===== src/rtl/snn_pkg.sv =====
// Types and helpers shared by the spiking-network blocks: decoder FSM states
// and the saturating counter increment used by the neuron counters.
package snn_pkg;

  typedef enum logic [1:0] {
    IDLE  = 2'd0,
    COUNT = 2'd1,
    SCAN  = 2'd2,
    DONE  = 2'd3
  } dec_state_t;

  // Increment `count` unless it already holds the all-ones value of a `width`-bit counter.
  function automatic logic [31:0] sat_inc(input logic [31:0] count, input int unsigned width);
    logic [31:0] max_val;
    max_val = (width >= 32) ? '1 : ((32'd1 << width) - 32'd1);
    return (count >= max_val) ? count : count + 32'd1;
  endfunction

endpackage


===== src/rtl/spike_counter_bank.sv =====
// NUM_NEURONS saturating spike counters with synchronous clear and a single
// read port selected by index, used by the decoder's sequential argmax scan.
module spike_counter_bank
  import snn_pkg::*;
#(
  parameter int NUM_NEURONS = 4,
  parameter int COUNT_WIDTH = 16,
  parameter int IDX_WIDTH   = $clog2(NUM_NEURONS)
) (
  input  logic                   clk,
  input  logic                   rst,
  input  logic                   clear,
  input  logic                   enable,
  input  logic [NUM_NEURONS-1:0] spike_in,
  input  logic [IDX_WIDTH-1:0]   rd_idx,
  output logic [COUNT_WIDTH-1:0] rd_count
);

  logic [COUNT_WIDTH-1:0] cnt_q [NUM_NEURONS];
  logic [COUNT_WIDTH-1:0] cnt_d [NUM_NEURONS];

  // NOTE: every signal written in always_comb gets a default first, so no path leaves it unassigned (no latch).
  always_comb begin
    for (int i = 0; i < NUM_NEURONS; i++) begin
      cnt_d[i] = cnt_q[i];
      if (clear) begin
        cnt_d[i] = '0;
      end else if (enable && spike_in[i]) begin
        cnt_d[i] = COUNT_WIDTH'(sat_inc(32'(cnt_q[i]), COUNT_WIDTH));
      end
    end
  end

  // NOTE: the counters are a handful of flops, not a RAM, so they are reset like any other state.
  always_ff @(posedge clk) begin
    if (rst) begin
      for (int i = 0; i < NUM_NEURONS; i++) cnt_q[i] <= '0;
    end else begin
      cnt_q <= cnt_d;
    end
  end

  // Compare-based mux stays in range even when NUM_NEURONS is not a power of two.
  always_comb begin
    rd_count = '0;
    for (int i = 0; i < NUM_NEURONS; i++) begin
      if (rd_idx == IDX_WIDTH'(i)) rd_count = cnt_q[i];
    end
  end

endmodule


===== src/rtl/spike_count_decoder.sv =====
// Rate-coded output stage: counts spikes per neuron over a window, scans the
// counts for the argmax (ties go to the lower index) and offers it on valid/ready.
module spike_count_decoder
  import snn_pkg::*;
#(
  parameter int NUM_NEURONS = 4,
  parameter int WINDOW      = 100,
  parameter int COUNT_WIDTH = 16,
  parameter int IDX_WIDTH   = $clog2(NUM_NEURONS)
) (
  input  logic                   clk,
  input  logic                   rst,
  input  logic                   start,
  input  logic [NUM_NEURONS-1:0] spike_in,
  output logic                   busy,
  output logic                   result_valid,
  input  logic                   result_ready,
  output logic [IDX_WIDTH-1:0]   class_out,
  output logic [COUNT_WIDTH-1:0] max_count,
  output logic                   no_spike
);

  localparam int                 WIN_W     = $clog2(WINDOW + 1);
  localparam logic [WIN_W-1:0]   WIN_LAST  = WIN_W'(WINDOW - 1);
  localparam logic [IDX_WIDTH-1:0] IDX_LAST = IDX_WIDTH'(NUM_NEURONS - 1);

  dec_state_t             state_q, state_d;
  logic [WIN_W-1:0]       win_q, win_d;
  logic [IDX_WIDTH-1:0]   scan_idx_q, scan_idx_d;
  logic [IDX_WIDTH-1:0]   best_idx_q, best_idx_d;
  logic [COUNT_WIDTH-1:0] best_cnt_q, best_cnt_d;
  logic [IDX_WIDTH-1:0]   class_q, class_d;
  logic [COUNT_WIDTH-1:0] max_q, max_d;
  logic                   no_spike_q, no_spike_d;

  logic                   cnt_clear;
  logic                   cnt_en;
  logic [COUNT_WIDTH-1:0] rd_count;

  spike_counter_bank #(
    .NUM_NEURONS (NUM_NEURONS),
    .COUNT_WIDTH (COUNT_WIDTH),
    .IDX_WIDTH   (IDX_WIDTH)
  ) u_bank (
    .clk      (clk),
    .rst      (rst),
    .clear    (cnt_clear),
    .enable   (cnt_en),
    .spike_in (spike_in),
    .rd_idx   (scan_idx_q),
    .rd_count (rd_count)
  );

  always_comb begin
    state_d    = state_q;
    win_d      = win_q;
    scan_idx_d = scan_idx_q;
    best_idx_d = best_idx_q;
    best_cnt_d = best_cnt_q;
    class_d    = class_q;
    max_d      = max_q;
    no_spike_d = no_spike_q;
    cnt_clear  = 1'b0;
    cnt_en     = 1'b0;

    case (state_q)
      IDLE: begin
        if (start) begin
          cnt_clear = 1'b1;
          win_d     = '0;
          state_d   = COUNT;
        end
      end

      COUNT: begin
        cnt_en = 1'b1;
        win_d  = win_q + 1'b1;
        if (win_q == WIN_LAST) begin
          scan_idx_d = '0;
          state_d    = SCAN;
        end
      end

      SCAN: begin
        // Step 0 seeds the running best; later steps replace it only on a strictly larger count.
        if (scan_idx_q == '0) begin
          best_idx_d = '0;
          best_cnt_d = rd_count;
        end else if (rd_count > best_cnt_q) begin
          best_idx_d = scan_idx_q;
          best_cnt_d = rd_count;
        end

        if (scan_idx_q == IDX_LAST) begin
          class_d    = best_idx_d;
          max_d      = best_cnt_d;
          no_spike_d = (best_cnt_d == '0);
          state_d    = DONE;
        end else begin
          scan_idx_d = scan_idx_q + 1'b1;
        end
      end

      DONE: begin
        if (result_ready) state_d = IDLE;
      end

      default: state_d = IDLE;
    endcase
  end

  // NOTE: sequential state uses non-blocking assignments so every flop samples pre-edge values.
  always_ff @(posedge clk) begin
    if (rst) begin
      state_q    <= IDLE;
      win_q      <= '0;
      scan_idx_q <= '0;
      best_idx_q <= '0;
      best_cnt_q <= '0;
      class_q    <= '0;
      max_q      <= '0;
      no_spike_q <= 1'b0;
    end else begin
      state_q    <= state_d;
      win_q      <= win_d;
      scan_idx_q <= scan_idx_d;
      best_idx_q <= best_idx_d;
      best_cnt_q <= best_cnt_d;
      class_q    <= class_d;
      max_q      <= max_d;
      no_spike_q <= no_spike_d;
    end
  end

  assign busy         = (state_q != IDLE);
  assign result_valid = (state_q == DONE);
  assign class_out    = class_q;
  assign max_count    = max_q;
  assign no_spike     = no_spike_q;

endmodule


===== config.mk =====
export PLATFORM = asap7
export DESIGN_NAME = spike_count_decoder
export DESIGN_NICKNAME = d
export VERILOG_FILES = /design/src/rtl/snn_pkg.sv /design/src/rtl/spike_counter_bank.sv /design/src/rtl/spike_count_decoder.sv
export SDC_FILE = /design/constraint.sdc
export NUM_CORES = 1
export LEC_CHECK = 0
export ABC_CLOCK_PERIOD_IN_PS = 1300
export BUFFER_PORTS_ARGS = -buffer_cell BUFx2_ASAP7_75t_R
export CAP_MARGIN = 20
export CORE_MARGIN = 0.5
export CORE_UTILIZATION = 40
export CORNER = TC
export CTS_BUF_LIST = BUFx16f_ASAP7_75t_R
export DETAILED_ROUTE_END_ITERATION = 16
export GPL_ROUTABILITY_DRIVEN = 0
export GPL_TIMING_DRIVEN = 1
export PLACE_DENSITY = 0.68
export SLEW_MARGIN = 0
export SYNTH_ARGS = -nofsm -noshare
export SYNTH_HDL_FRONTEND = slang
export SYNTH_HIERARCHICAL = 1
export SYNTH_MINIMUM_KEEP_SIZE = 0
export SYNTH_SLANG_ARGS = --single-unit

===== constraint.sdc =====
# times in ps, capacitances in fF
create_clock -name clk -period 1300 [get_ports clk]
set_input_delay 130 -clock clk [delete_from_list [all_inputs] [get_ports clk]]
set_output_delay 130 -clock clk [all_outputs]
set_load 0.5 [all_outputs]

==> impl_metrics.py, run 1 <==
metrics = {
    "yosys": {
        "yosysTopAreaCellShare_pct": 32.3,
        "syn_avg_cell_area_sq_um": 0.125,
        "synth_top_area_cell": "DFFHQNx1",
        "ys_seq_area_share_pct": 32.3,
        "netlist_top_cells_area": "DFFHQNx1 32%, OA211x2 8.4%, NAND2x1 6.1%",
        "ys_seq_elements": 112,
        "ys_types": 41,
        "ys_warn_count": 33,
        "syn-cell-area_sq_um": 101,
        "synthCells": 812,
        "synth_fp_nets": 820,
    },
    "clock_tree": {
        "cts-root-buf": "BUFx16f",
        "cts_hold_buf": 0,
        "cts_max_path_buffers": 2,
        "cts_tree": "done",
        "clkSinkCount": 112,
        "htreeDepth": 3,
        "post_cts_resized": 0,
        "cts-buffers-inserted": 9,
        "cts_setup_buffers": 0,
        "path_clk_slew_ps": 14,
        "clk_latency_ps": 50,
    },
    "critical_path": {
        "critPathSlowestCell": "NAND2x1",
        "critical_path_class": "flop to flop",
        "cp-end-kind": "flop",
        "cp_slowest_stage_delay_ps": 124,
        "path_cells": "INVx1 -> INVx1 -> OA211x2 -> AO21x1 -> XOR2x2 -> AND4x1 -> AND5x1 -> OA21x2 -> AO221x2 -> NAND2x1 -> AND2x2 -> OA21x2",
        "critPathMaxFanout": 48,
        "crit_required_ps": 1343,
        "cp.arrival_ps": 841,
        "start_kind": "flop",
    },
    "sta": {
        "slew_headroom_pct": 30.3,
        "setup_tns_ps": 0,
        "hold_viol_final": 0,
        "slew_viol_final": 0,
        "fmax_mhz": 1250,
        "period_minus_slack_ps": 798,
        "fin_crit_sh_pct": 61.4,
        "rsz0062_at_grt": "no",
        "finalSetupViolCount": 0,
        "tightest_slew_ps": 223,
        "fin_skew_ps": 4.30,
    },
    "placement": {
        "port_buffers": 28,
        "placed_cells": 905,
        "dp_hpwl_microns": 1360,
        "placed_area_sq_um": 102,
    },
    "layout": {
        "final_util_pct": 42.9,
        "fin_cells": 921,
        "fin_nets": 808,
        "final_area_sq_um": 106,
        "antenna_cells": 0,
        "drive_gt1_share_pct": 25.0,
        "syn_to_final_growth_pct": 5.09,
    },
    "drt": {
        "wl_m4_microns": 117,
        "drt-m2-wl_microns": 847,
        "top_layer_used": "M5",
        "wl_m3_microns": 909,
        "ant_nets": 0,
        "drtIter0Drc": 253,
        "drc": 0,
        "drt_wl_total_microns": 1900,
        "routed_via_density": 7.66,
        "dr.pass1.iters": 3,
        "vias": 7055,
        "wl_per_cell_microns": 2.06,
    },
    "power_and_ir_drop": {
        "irDropWorstVdd_v": 0.000927,
        "powerDensity_mw_per_mm2": 2020,
        "p_total_mw": 0.215,
        "p_leak_nw": 103,
    },
    "grt": {
        "grt_max_degree": 67,
        "grt_pass1_vias": 6167,
        "track_usage_pct": 8.14,
        "grt_pass1_wl_microns": 3020,
        "grt-ovfl-total": 0,
    },
    "floorplan": {
        "core.rowCount": 58,
        "die_h_microns": 16.9,
        "boundaryPins": 29,
        "die_x_microns": 16.9,
        "initial_core_util_pct": 40.8,
        "die_area_sq_um": 286,
        "core_sq_um": 248,
    },
    "job": {
        "maxCapViolCount": 0,
    },
    "worst_hold_path": {
        "hold_path_class": "flop to flop",
    },
    "status": {
        "status": "complete, no violations",
    },
}
==> through the flow <==
step           setup slack (ps)  hold slack [ps]
2_1_floorplan               759             56.4
3_3_place_gp                526             58.1
3_5_place_dp                515             58.2
4_1_cts                     512             58.9
5_1_grt                     477             60.3
6_report                    502             58.0
==> registers in the layout, summed over array words and instances, names as in the netlist <==
signal and count:
u_bank/cnt_q 64, best_cnt_q 16, max_count 16, win_q 7
best_idx_q 2, class_out 2, scan_idx_q 2, state_q 2
no_spike 1
==> critical path: cells and delay by family, from the launching register on <==
kind                      cells  cell delay (ps)
AOI/OAI and AO/OA             5              256
buffers and inverters         2              150
xor gates and xnor gates      1               42
and+or+nand+nor               4              253
DFF                           1               76
==> area by class of cell <==
cell class | count | area [sq um]
inverters | 91 | 3.99
fillers | 1211 | 141
clock buffers | 12 | 3.85
repair buffers | 30 | 2.22
multi-input cells | 556 | 60.0
well taps | 116 | 3.38
clock inverters | 4 | 0.219
flip-flops and latches | 112 | 32.7
==> metal layers <==
layer,vias to the layer above,GRT usage (%)
M1,2874,-
M2,3895,21.1
M3,262,15.5
M4,24,1.33
M5,0,1.76
M6,0,0
M7,-,0
==> where the power goes <==
group | total (mW) | switching (mW) | leakage [nW] | internal [mW]
Sequential | 0.104 | 0.000650 | 24.5 | 0.103
Clock | 0.104 | 0.0399 | 6.32 | 0.0639
Combinational | 0.00756 | 0.00534 | 72.3 | 0.00214
Total | 0.215 | 0.0459 | 103 | 0.169
==> cells by family (layout without fill, tap and decap cells) <==
| family | Yosys count | after routing | share of synthesized area, % |
|---|---|---|---|
| compound gates | 246 | 246 | 28.6 |
| xor+xnor | 12 | 12 | 1.93 |
| fa+ha+maj | 1 | 1 | 0.130 |
| buf+inv | 144 | 137 | 8.42 |
| flops | 112 | 112 | 32.3 |
| simple gates | 297 | 297 | 28.6 |
==> placed cells by master (no fill, tap or decap), drive strengths merged, types with 6 or more instances in the layout <==
cell type,n
OR4,41
OR3,35
NAND2,71
OAI21,20
AND3,31
NOR2,41
OA211,73
OR5,12
OR2,17
INV,95
AOI211,24
XNOR2,6
BUF,42
DFFHQN,112
AND4,13
AO21,57
NOR3,19
XOR2,6
OA21,34
AOI21,22
AND2,11
==> final timing paths <==
path                                      end          start  cells past startpoint  slack [ps]
worst min-delay path             max_count[9]   max_count[9]                      1          58
worst min register to register   max_count[9]   max_count[9]                      1          58
worst max-delay path            best_cnt_q[8]  scan_idx_q[0]                     12         502
worst max register to register  best_cnt_q[8]  scan_idx_q[0]                     12         502
==> cell usage after synthesis <==
cell      instances
AND2x2           11
AND3x1           30
AND3x2            1
AND4x1           13
AND5x1            3
AO21x1           57
AO221x2           1
AO22x1            2
AO31x2            4
AO32x1            1
AO33x2            1
AOI211x1         24
AOI21x1          22
AOI221x1          3
AOI22x1           2
BUFx12f           1
BUFx2            39
BUFx3             7
BUFx4f            2
BUFx6f            4
DFFHQNx1        112
INVx1            91
MAJx2             1
NAND2x1          71
NAND3x1           2
NAND3x2           1
NOR2x1           41
NOR3x1           19
OA211x2          73
OA21x2           34
OA31x2            1
OAI21x1          20
OAI22x1           1
OR2x2            17
OR3x1            35
OR4x1            41
OR5x1            12
XNOR2x1           1
XNOR2x2           5
XOR2x1            1
XOR2x2            5
Note: power is estimated with default switching activity, not from simulation.
==> inputs of run 2 (changes only) <==
- ABC_AREA: unset -> 1
- ABC_CLOCK_PERIOD_IN_PS: 1300 -> 785
- clock period: 1300 -> 785 ps (I/O delays scaled with it)
==> impl_metrics.py, run 2 <==
metrics = {
    "status": {
        "status": "complete, no violations",
    },
    "yosys": {
        "yosys.area_share.simple_pct": 31.9,
        "ys_seq_elements": 112,
        "post-synth-top-count-cell": "INVx1",
        "ys_async_sr_fraction_pct": 0,
        "synth_top_area_cell": "DFFHQNx1",
        "ys_warn_count": 33,
        "syn-cell-area_sq_um": 117,
        "ys.flop_type": "DFFHQNx1",
        "synth_comb_area_leader": "simple AND/OR/NAND/NOR gates",
        "synth-adder-area-share_pct": 0,
        "ys_seq_area_share_pct": 28.0,
        "netlist_top_cells_area": "DFFHQNx1 28%, NAND2x1 11%, NOR2x1 10%",
        "synthTopCellsByCount": "145 x INVx1, 140 x NAND2x1, 135 x NOR2x1, 112 x DFFHQNx1, 79 x AOI21x1",
        "yosysTopAreaCellShare_pct": 28.0,
        "synth_compound_area_share_pct": 28.0,
        "synthCells": 1004,
        "syn_avg_cell_area_sq_um": 0.116,
        "ys_types": 37,
        "synth_fp_nets": 1012,
        "synth-xor-area-share_pct": 3.53,
    },
    "grt": {
        "grt_pass1_wl_microns": 3530,
        "grt-ovfl-total": 0,
        "grt_pass1_vias": 7214,
        "track_usage_pct": 8.44,
        "grt_max_degree": 38,
    },
    "layout": {
        "largest_reg_flops": 64,
        "syn_to_final_growth_pct": 5.99,
        "nFillCells": 1416,
        "fin_cells": 1140,
        "final_common_cell": "INVx1",
        "drive_gt1_share_pct": 21.4,
        "largest-register": "u_bank/cnt_q",
        "fin_nets": 1017,
        "layout_common_cells": "144 x INVx1, 140 x NAND2x1, 135 x NOR2x1",
        "final_area_sq_um": 124,
        "antenna_cells": 0,
    },
    "placement": {
        "dp_hpwl_microns": 1690,
        "placed_area_sq_um": 119,
        "port_buffers": 28,
        "placed_cells": 1124,
    },
    "sta": {
        "slew_headroom_pct": 25.1,
        "period_minus_slack_ps": 624,
        "setup_tns_ps": 0,
        "fmax_mhz": 1600,
        "hold_viol_final": 0,
        "rsz0062_at_grt": "no",
        "fin_skew_ps": 5.08,
        "fin_crit_sh_pct": 79.5,
        "tightest_slew_ps": 240,
        "finalSetupViolCount": 0,
        "whs_ps": 54.7,
        "slew_viol_final": 0,
    },
    "power_and_ir_drop": {
        "clkPwrFrac_pct": 28.4,
        "switching_power_mw": 0.231,
        "p_seq_share_pct": 34.7,
        "p_leak_nw": 112,
        "comb_power_share_pct": 36.9,
        "internal_power_mw": 0.371,
        "irDropWorstVdd_v": 0.00246,
        "switching_share_pct": 38.3,
        "powerDensity_mw_per_mm2": 4870,
    },
    "drt": {
        "dr.pass1.iters": 3,
        "routed_via_density": 6.89,
        "drtIter0Drc": 219,
        "ant_nets": 0,
        "drt_wl_total_microns": 2190,
        "vias": 7858,
        "wl_per_cell_microns": 1.92,
        "drc": 0,
    },
    "critical_path": {
        "critPathSlowestCell": "AND2x2",
        "path_cells": "INVx1 -> AND2x2 -> INVx1 -> OA21x2 -> AOI22x1 -> XNOR2x1 -> NOR2x2 -> AND2x4 -> AOI21x1 -> OAI21x1 -> AOI21x1 -> BUFx3 -> NAND2x1 -> NAND2x1 -> NOR2x1 -> NAND2x1 -> NOR2x1 -> NAND3x1 -> AOI21x1",
        "crit_start": "scan_idx_q[1]",
        "cp-end-kind": "flop",
        "rr_startpoint": "scan_idx_q[1]",
        "critical_path_class": "flop to flop",
        "start_kind": "flop",
        "cp.arrival_ps": 667,
        "cp_slowest_stage_delay_ps": 61,
        "critPathMaxFanout": 17,
        "crit_required_ps": 828,
    },
    "floorplan": {
        "initial_core_util_pct": 40.3,
        "core.rowCount": 63,
        "die_x_microns": 18.1,
        "boundaryPins": 29,
        "die_h_microns": 18.1,
        "die_area_sq_um": 327,
        "core_sq_um": 289,
    },
    "clock_tree": {
        "clkSinkCount": 112,
        "cts_tree": "done",
        "cts_setup_buffers": 0,
        "path_clk_slew_ps": 15,
        "cts-buffers-inserted": 9,
        "htreeDepth": 3,
        "cts-root-buf": "BUFx16f",
        "post_cts_resized": 0,
        "cts_hold_buf": 0,
        "clk_latency_ps": 51,
        "cts_max_path_buffers": 2,
    },
    "worst_hold_path": {
        "hold_path_class": "primary input to flop",
        "hold_start": "result_ready",
    },
    "job": {
        "maxCapViolCount": 0,
    },
}
run 2: power by group through the flow:
stage / Combinational (mW) / Clock (mW) / Sequential [mW]
2_1_floorplan: 0.218 / 0 / 0.208
3_3_place_gp: 0.220 / 0 / 0.214
3_5_place_dp: 0.222 / 0 / 0.214
4_1_cts: 0.223 / 0.173 / 0.209
5_1_grt: 0.233 / 0.178 / 0.210
6_report: 0.222 / 0.171 / 0.209
run 2: worst paths after layout:
| check | endpoint | slack, ps | cells after the start |
|---|---|---|---|
| hold reg to reg | u_bank/cnt_q[47] | 61 | 1 |
| hold / removal | state_q[1] | 55 | 3 |
| setup reg to reg | no_spike | 161 | 19 |
| setup / recovery | no_spike | 161 | 19 |
run 2: logic make-up (layout without fill, tap and decap cells):
logic type | after synthesis | count (layout)
and+or+nand+nor | 389 | 389
buffers and inverters | 186 | 196
AOI/OAI and AO/OA | 292 | 292
xor gates and xnor gates | 25 | 25
DFF | 112 | 112
run 2: layout make-up:
cell class              count  area (sq um)  area share [%]
repair buffers             30          2.22            1.79
flip-flops and latches    112          32.7            26.4
clock buffers              11          3.53            2.85
well taps                 126          3.67            2.97
inverters                 150          6.66            5.39
multi-input cells         706          74.0            59.8
clock inverters             5         0.904           0.731
run 2: per-stage QoR:
step	power (mW)	util, %	setup WS, ps
floorplan	0.426	-	261
CTS	0.604	42.7	166
detailed placement	0.436	41.2	171
global route	0.621	42.7	133
global placement	0.434	41.2	186
finish	0.602	42.7	161
run 2: worst max-delay path, delay by kind of cell, from the launching register on:
family          cells  cell delay [ps]
compound gates      6              156
xor+xnor            1               34
buf+inv             3              147
flops               1               60
simple gates        9              209
run 2: per-layer routing:
| metal | vias to the layer above | wire [microns] | global-route usage (%) |
|---|---|---|---|
| M3 | 292 | 1070 | 17.0 |
| M4 | 14 | 123 | 1.50 |
| M1 | 3224 | - | - |
| M7 | - | 0 | 0 |
| M6 | 0 | 0 | 0 |
| M5 | 0 | 19 | 1.26 |
| M2 | 4328 | 974 | 21.1 |
==> inputs of run 3 (changes only) <==
- ABC_CLOCK_PERIOD_IN_PS: 785 -> 650
- clock period: 785 -> 650 ps (I/O delays scaled with it)
==> impl_metrics.py, run 3 (synthesis gave the netlist of run 2 again) <==
metrics = {
    "status": {
        "status": "complete, no violations",
    },
    "critical_path": {
        "critical_path_class": "flop to flop",
        "critPathSlowestCell": "AOI21x1",
        "path_cells": "INVx1 -> AND2x2 -> INVx1 -> OA21x2 -> AOI22x1 -> XNOR2x1 -> NOR2x2 -> AND2x4 -> NAND2x2 -> NOR2x1 -> AOI21x1 -> OAI21x1 -> NAND2x1 -> NOR2x1 -> NAND2x1 -> NOR2x1 -> NAND3x1 -> AOI21x1",
        "crit_top_cell": "NOR2x1",
        "r2r_end": "no_spike",
        "cp_slowest_stage_delay_ps": 66,
        "cp.arrival_ps": 637,
        "rr_startpoint": "scan_idx_q[1]",
        "r2r.worst_path.cells": 18,
        "start_kind": "flop",
        "path_buf_inv": 2,
        "crit_required_ps": 692,
        "cp-end-kind": "flop",
        "worst-r2r-setup-slack_ps": 56,
        "critPathTopFamily": "simple AND/OR/NAND/NOR gates",
        "critPathMaxFanout": 17,
    },
    "sta": {
        "slew_headroom_pct": 23.7,
        "finalSetupViolCount": 0,
        "whs_ps": 38.4,
        "slew_viol_final": 0,
        "period_minus_slack_ps": 594,
        "fin_skew_ps": 6.09,
        "fin_ws_ps": 55.6,
        "rsz0062_at_grt": "no",
        "fmax_mhz": 1680,
        "setup_tns_ps": 0,
        "hold_viol_final": 0,
        "fin_crit_sh_pct": 91.5,
        "tightest_slew_ps": 244,
    },
    "clock_tree": {
        "clk_latency_ps": 52,
        "path_clk_slew_ps": 16,
        "htreeDepth": 3,
        "cts-buffers-inserted": 9,
        "clkSinkCount": 112,
        "cts_setup_buffers": 0,
        "post_cts_resized": 0,
        "cts_max_path_buffers": 2,
        "cts-root-buf": "BUFx16f",
        "cts_hold_buf": 0,
        "cts_tree": "done",
    },
    "drt": {
        "vias": 7872,
        "top_layer_used": "M5",
        "wl_m4_microns": 145,
        "drc": 0,
        "wl_m3_microns": 1040,
        "drtIter0Drc": 159,
        "drt-m2-wl_microns": 957,
        "ant_nets": 0,
        "drt_wl_total_microns": 2160,
        "wl_per_cell_microns": 1.89,
        "dr.pass1.iters": 4,
        "routed_via_density": 6.89,
    },
    "layout": {
        "layout_common_cells": "144 x INVx1, 140 x NAND2x1, 135 x NOR2x1",
        "multi_input_area_sq_um": 74.0,
        "drive_gt1_share_pct": 21.6,
        "nFillCells": 1450,
        "area.sequential_sq_um": 32.7,
        "fin_cells": 1143,
        "final_util_pct": 42.7,
        "syn_to_final_growth_pct": 5.95,
        "fin_nets": 1020,
        "largest_reg_flops": 64,
        "antenna_cells": 0,
        "final_area_sq_um": 124,
        "final_common_cell": "INVx1",
        "largest-register": "u_bank/cnt_q",
    },
    "floorplan": {
        "core_sq_um": 289,
        "initial_core_util_pct": 40.3,
        "die_area_sq_um": 327,
        "die_h_microns": 18.1,
        "die_x_microns": 18.1,
        "boundaryPins": 29,
        "core.rowCount": 63,
    },
    "grt": {
        "track_usage_pct": 8.32,
        "grt_pass1_vias": 6889,
        "grt_pass1_wl_microns": 3480,
        "grt_max_degree": 38,
        "grt-ovfl-total": 0,
    },
    "worst_hold_path": {
        "hold_start": "result_ready",
        "hold_depth": 3,
        "hold_path_class": "primary input to flop",
        "min_to": "state_q[1]",
    },
    "job": {
        "maxCapViolCount": 0,
    },
    "power_and_ir_drop": {
        "powerDensity_mw_per_mm2": 5850,
        "p_total_mw": 0.723,
        "p_leak_nw": 112,
        "irDropWorstVdd_v": 0.00227,
    },
    "placement": {
        "dp_hpwl_microns": 1670,
        "placed_cells": 1127,
        "pre_cts_slack_ps": 65.9,
        "placed_area_sq_um": 119,
        "port_buffers": 28,
    },
}
[run 3: final cells by class]
class	instances	share of cell area, %
clock buffer	11	2.86
timing repair buffer	33	2.01
multi-input combinational	706	59.9
tap	126	2.97
sequential	112	26.4
inverter	150	5.39
clock inverter	5	0.484
[run 3: worst reg2reg max path: stages (launching register included)]
cell	delay [ps]
DFFHQNx1	60
INVx1	49
AND2x2	63
INVx1	44
OA21x2	31
AOI22x1	38
XNOR2x1	36
NOR2x2	21
AND2x4	27
NAND2x2	13
NOR2x1	13
AOI21x1	66
OAI21x1	25
NAND2x1	28
NOR2x1	18
NAND2x1	15
NOR2x1	14
NAND3x1	15
AOI21x1	11
[run 3: routing by layer]
layer	global-route usage [%]	vias to the layer above
M7	0	-
M6	0	0
M5	1.22	0
M4	1.45	20
M3	16.0	316
M2	21.7	4308
M1	-	3228
[run 3: how the worst max path moves through the flow]
stage / depth (start not counted) / slack [ps] / to / from
CTS: 18 / 63 / no_spike / scan_idx_q[1]
global placement: 18 / 75 / no_spike / scan_idx_q[1]
global route: 18 / 29 / no_spike / scan_idx_q[1]
detailed placement: 18 / 66 / no_spike / scan_idx_q[1]
finish: 18 / 56 / no_spike / scan_idx_q[1]
floorplan: 21 / 126 / no_spike / scan_idx_q[0]
[run 3: report_power, final]
part           total [mW]  leakage [nW]  internal, mW  switching (mW)
Combinational       0.269          81.3        0.0976           0.171
Sequential          0.252          24.6         0.230          0.0218
Clock               0.202          6.05         0.119          0.0832
Total               0.723           112         0.447           0.276
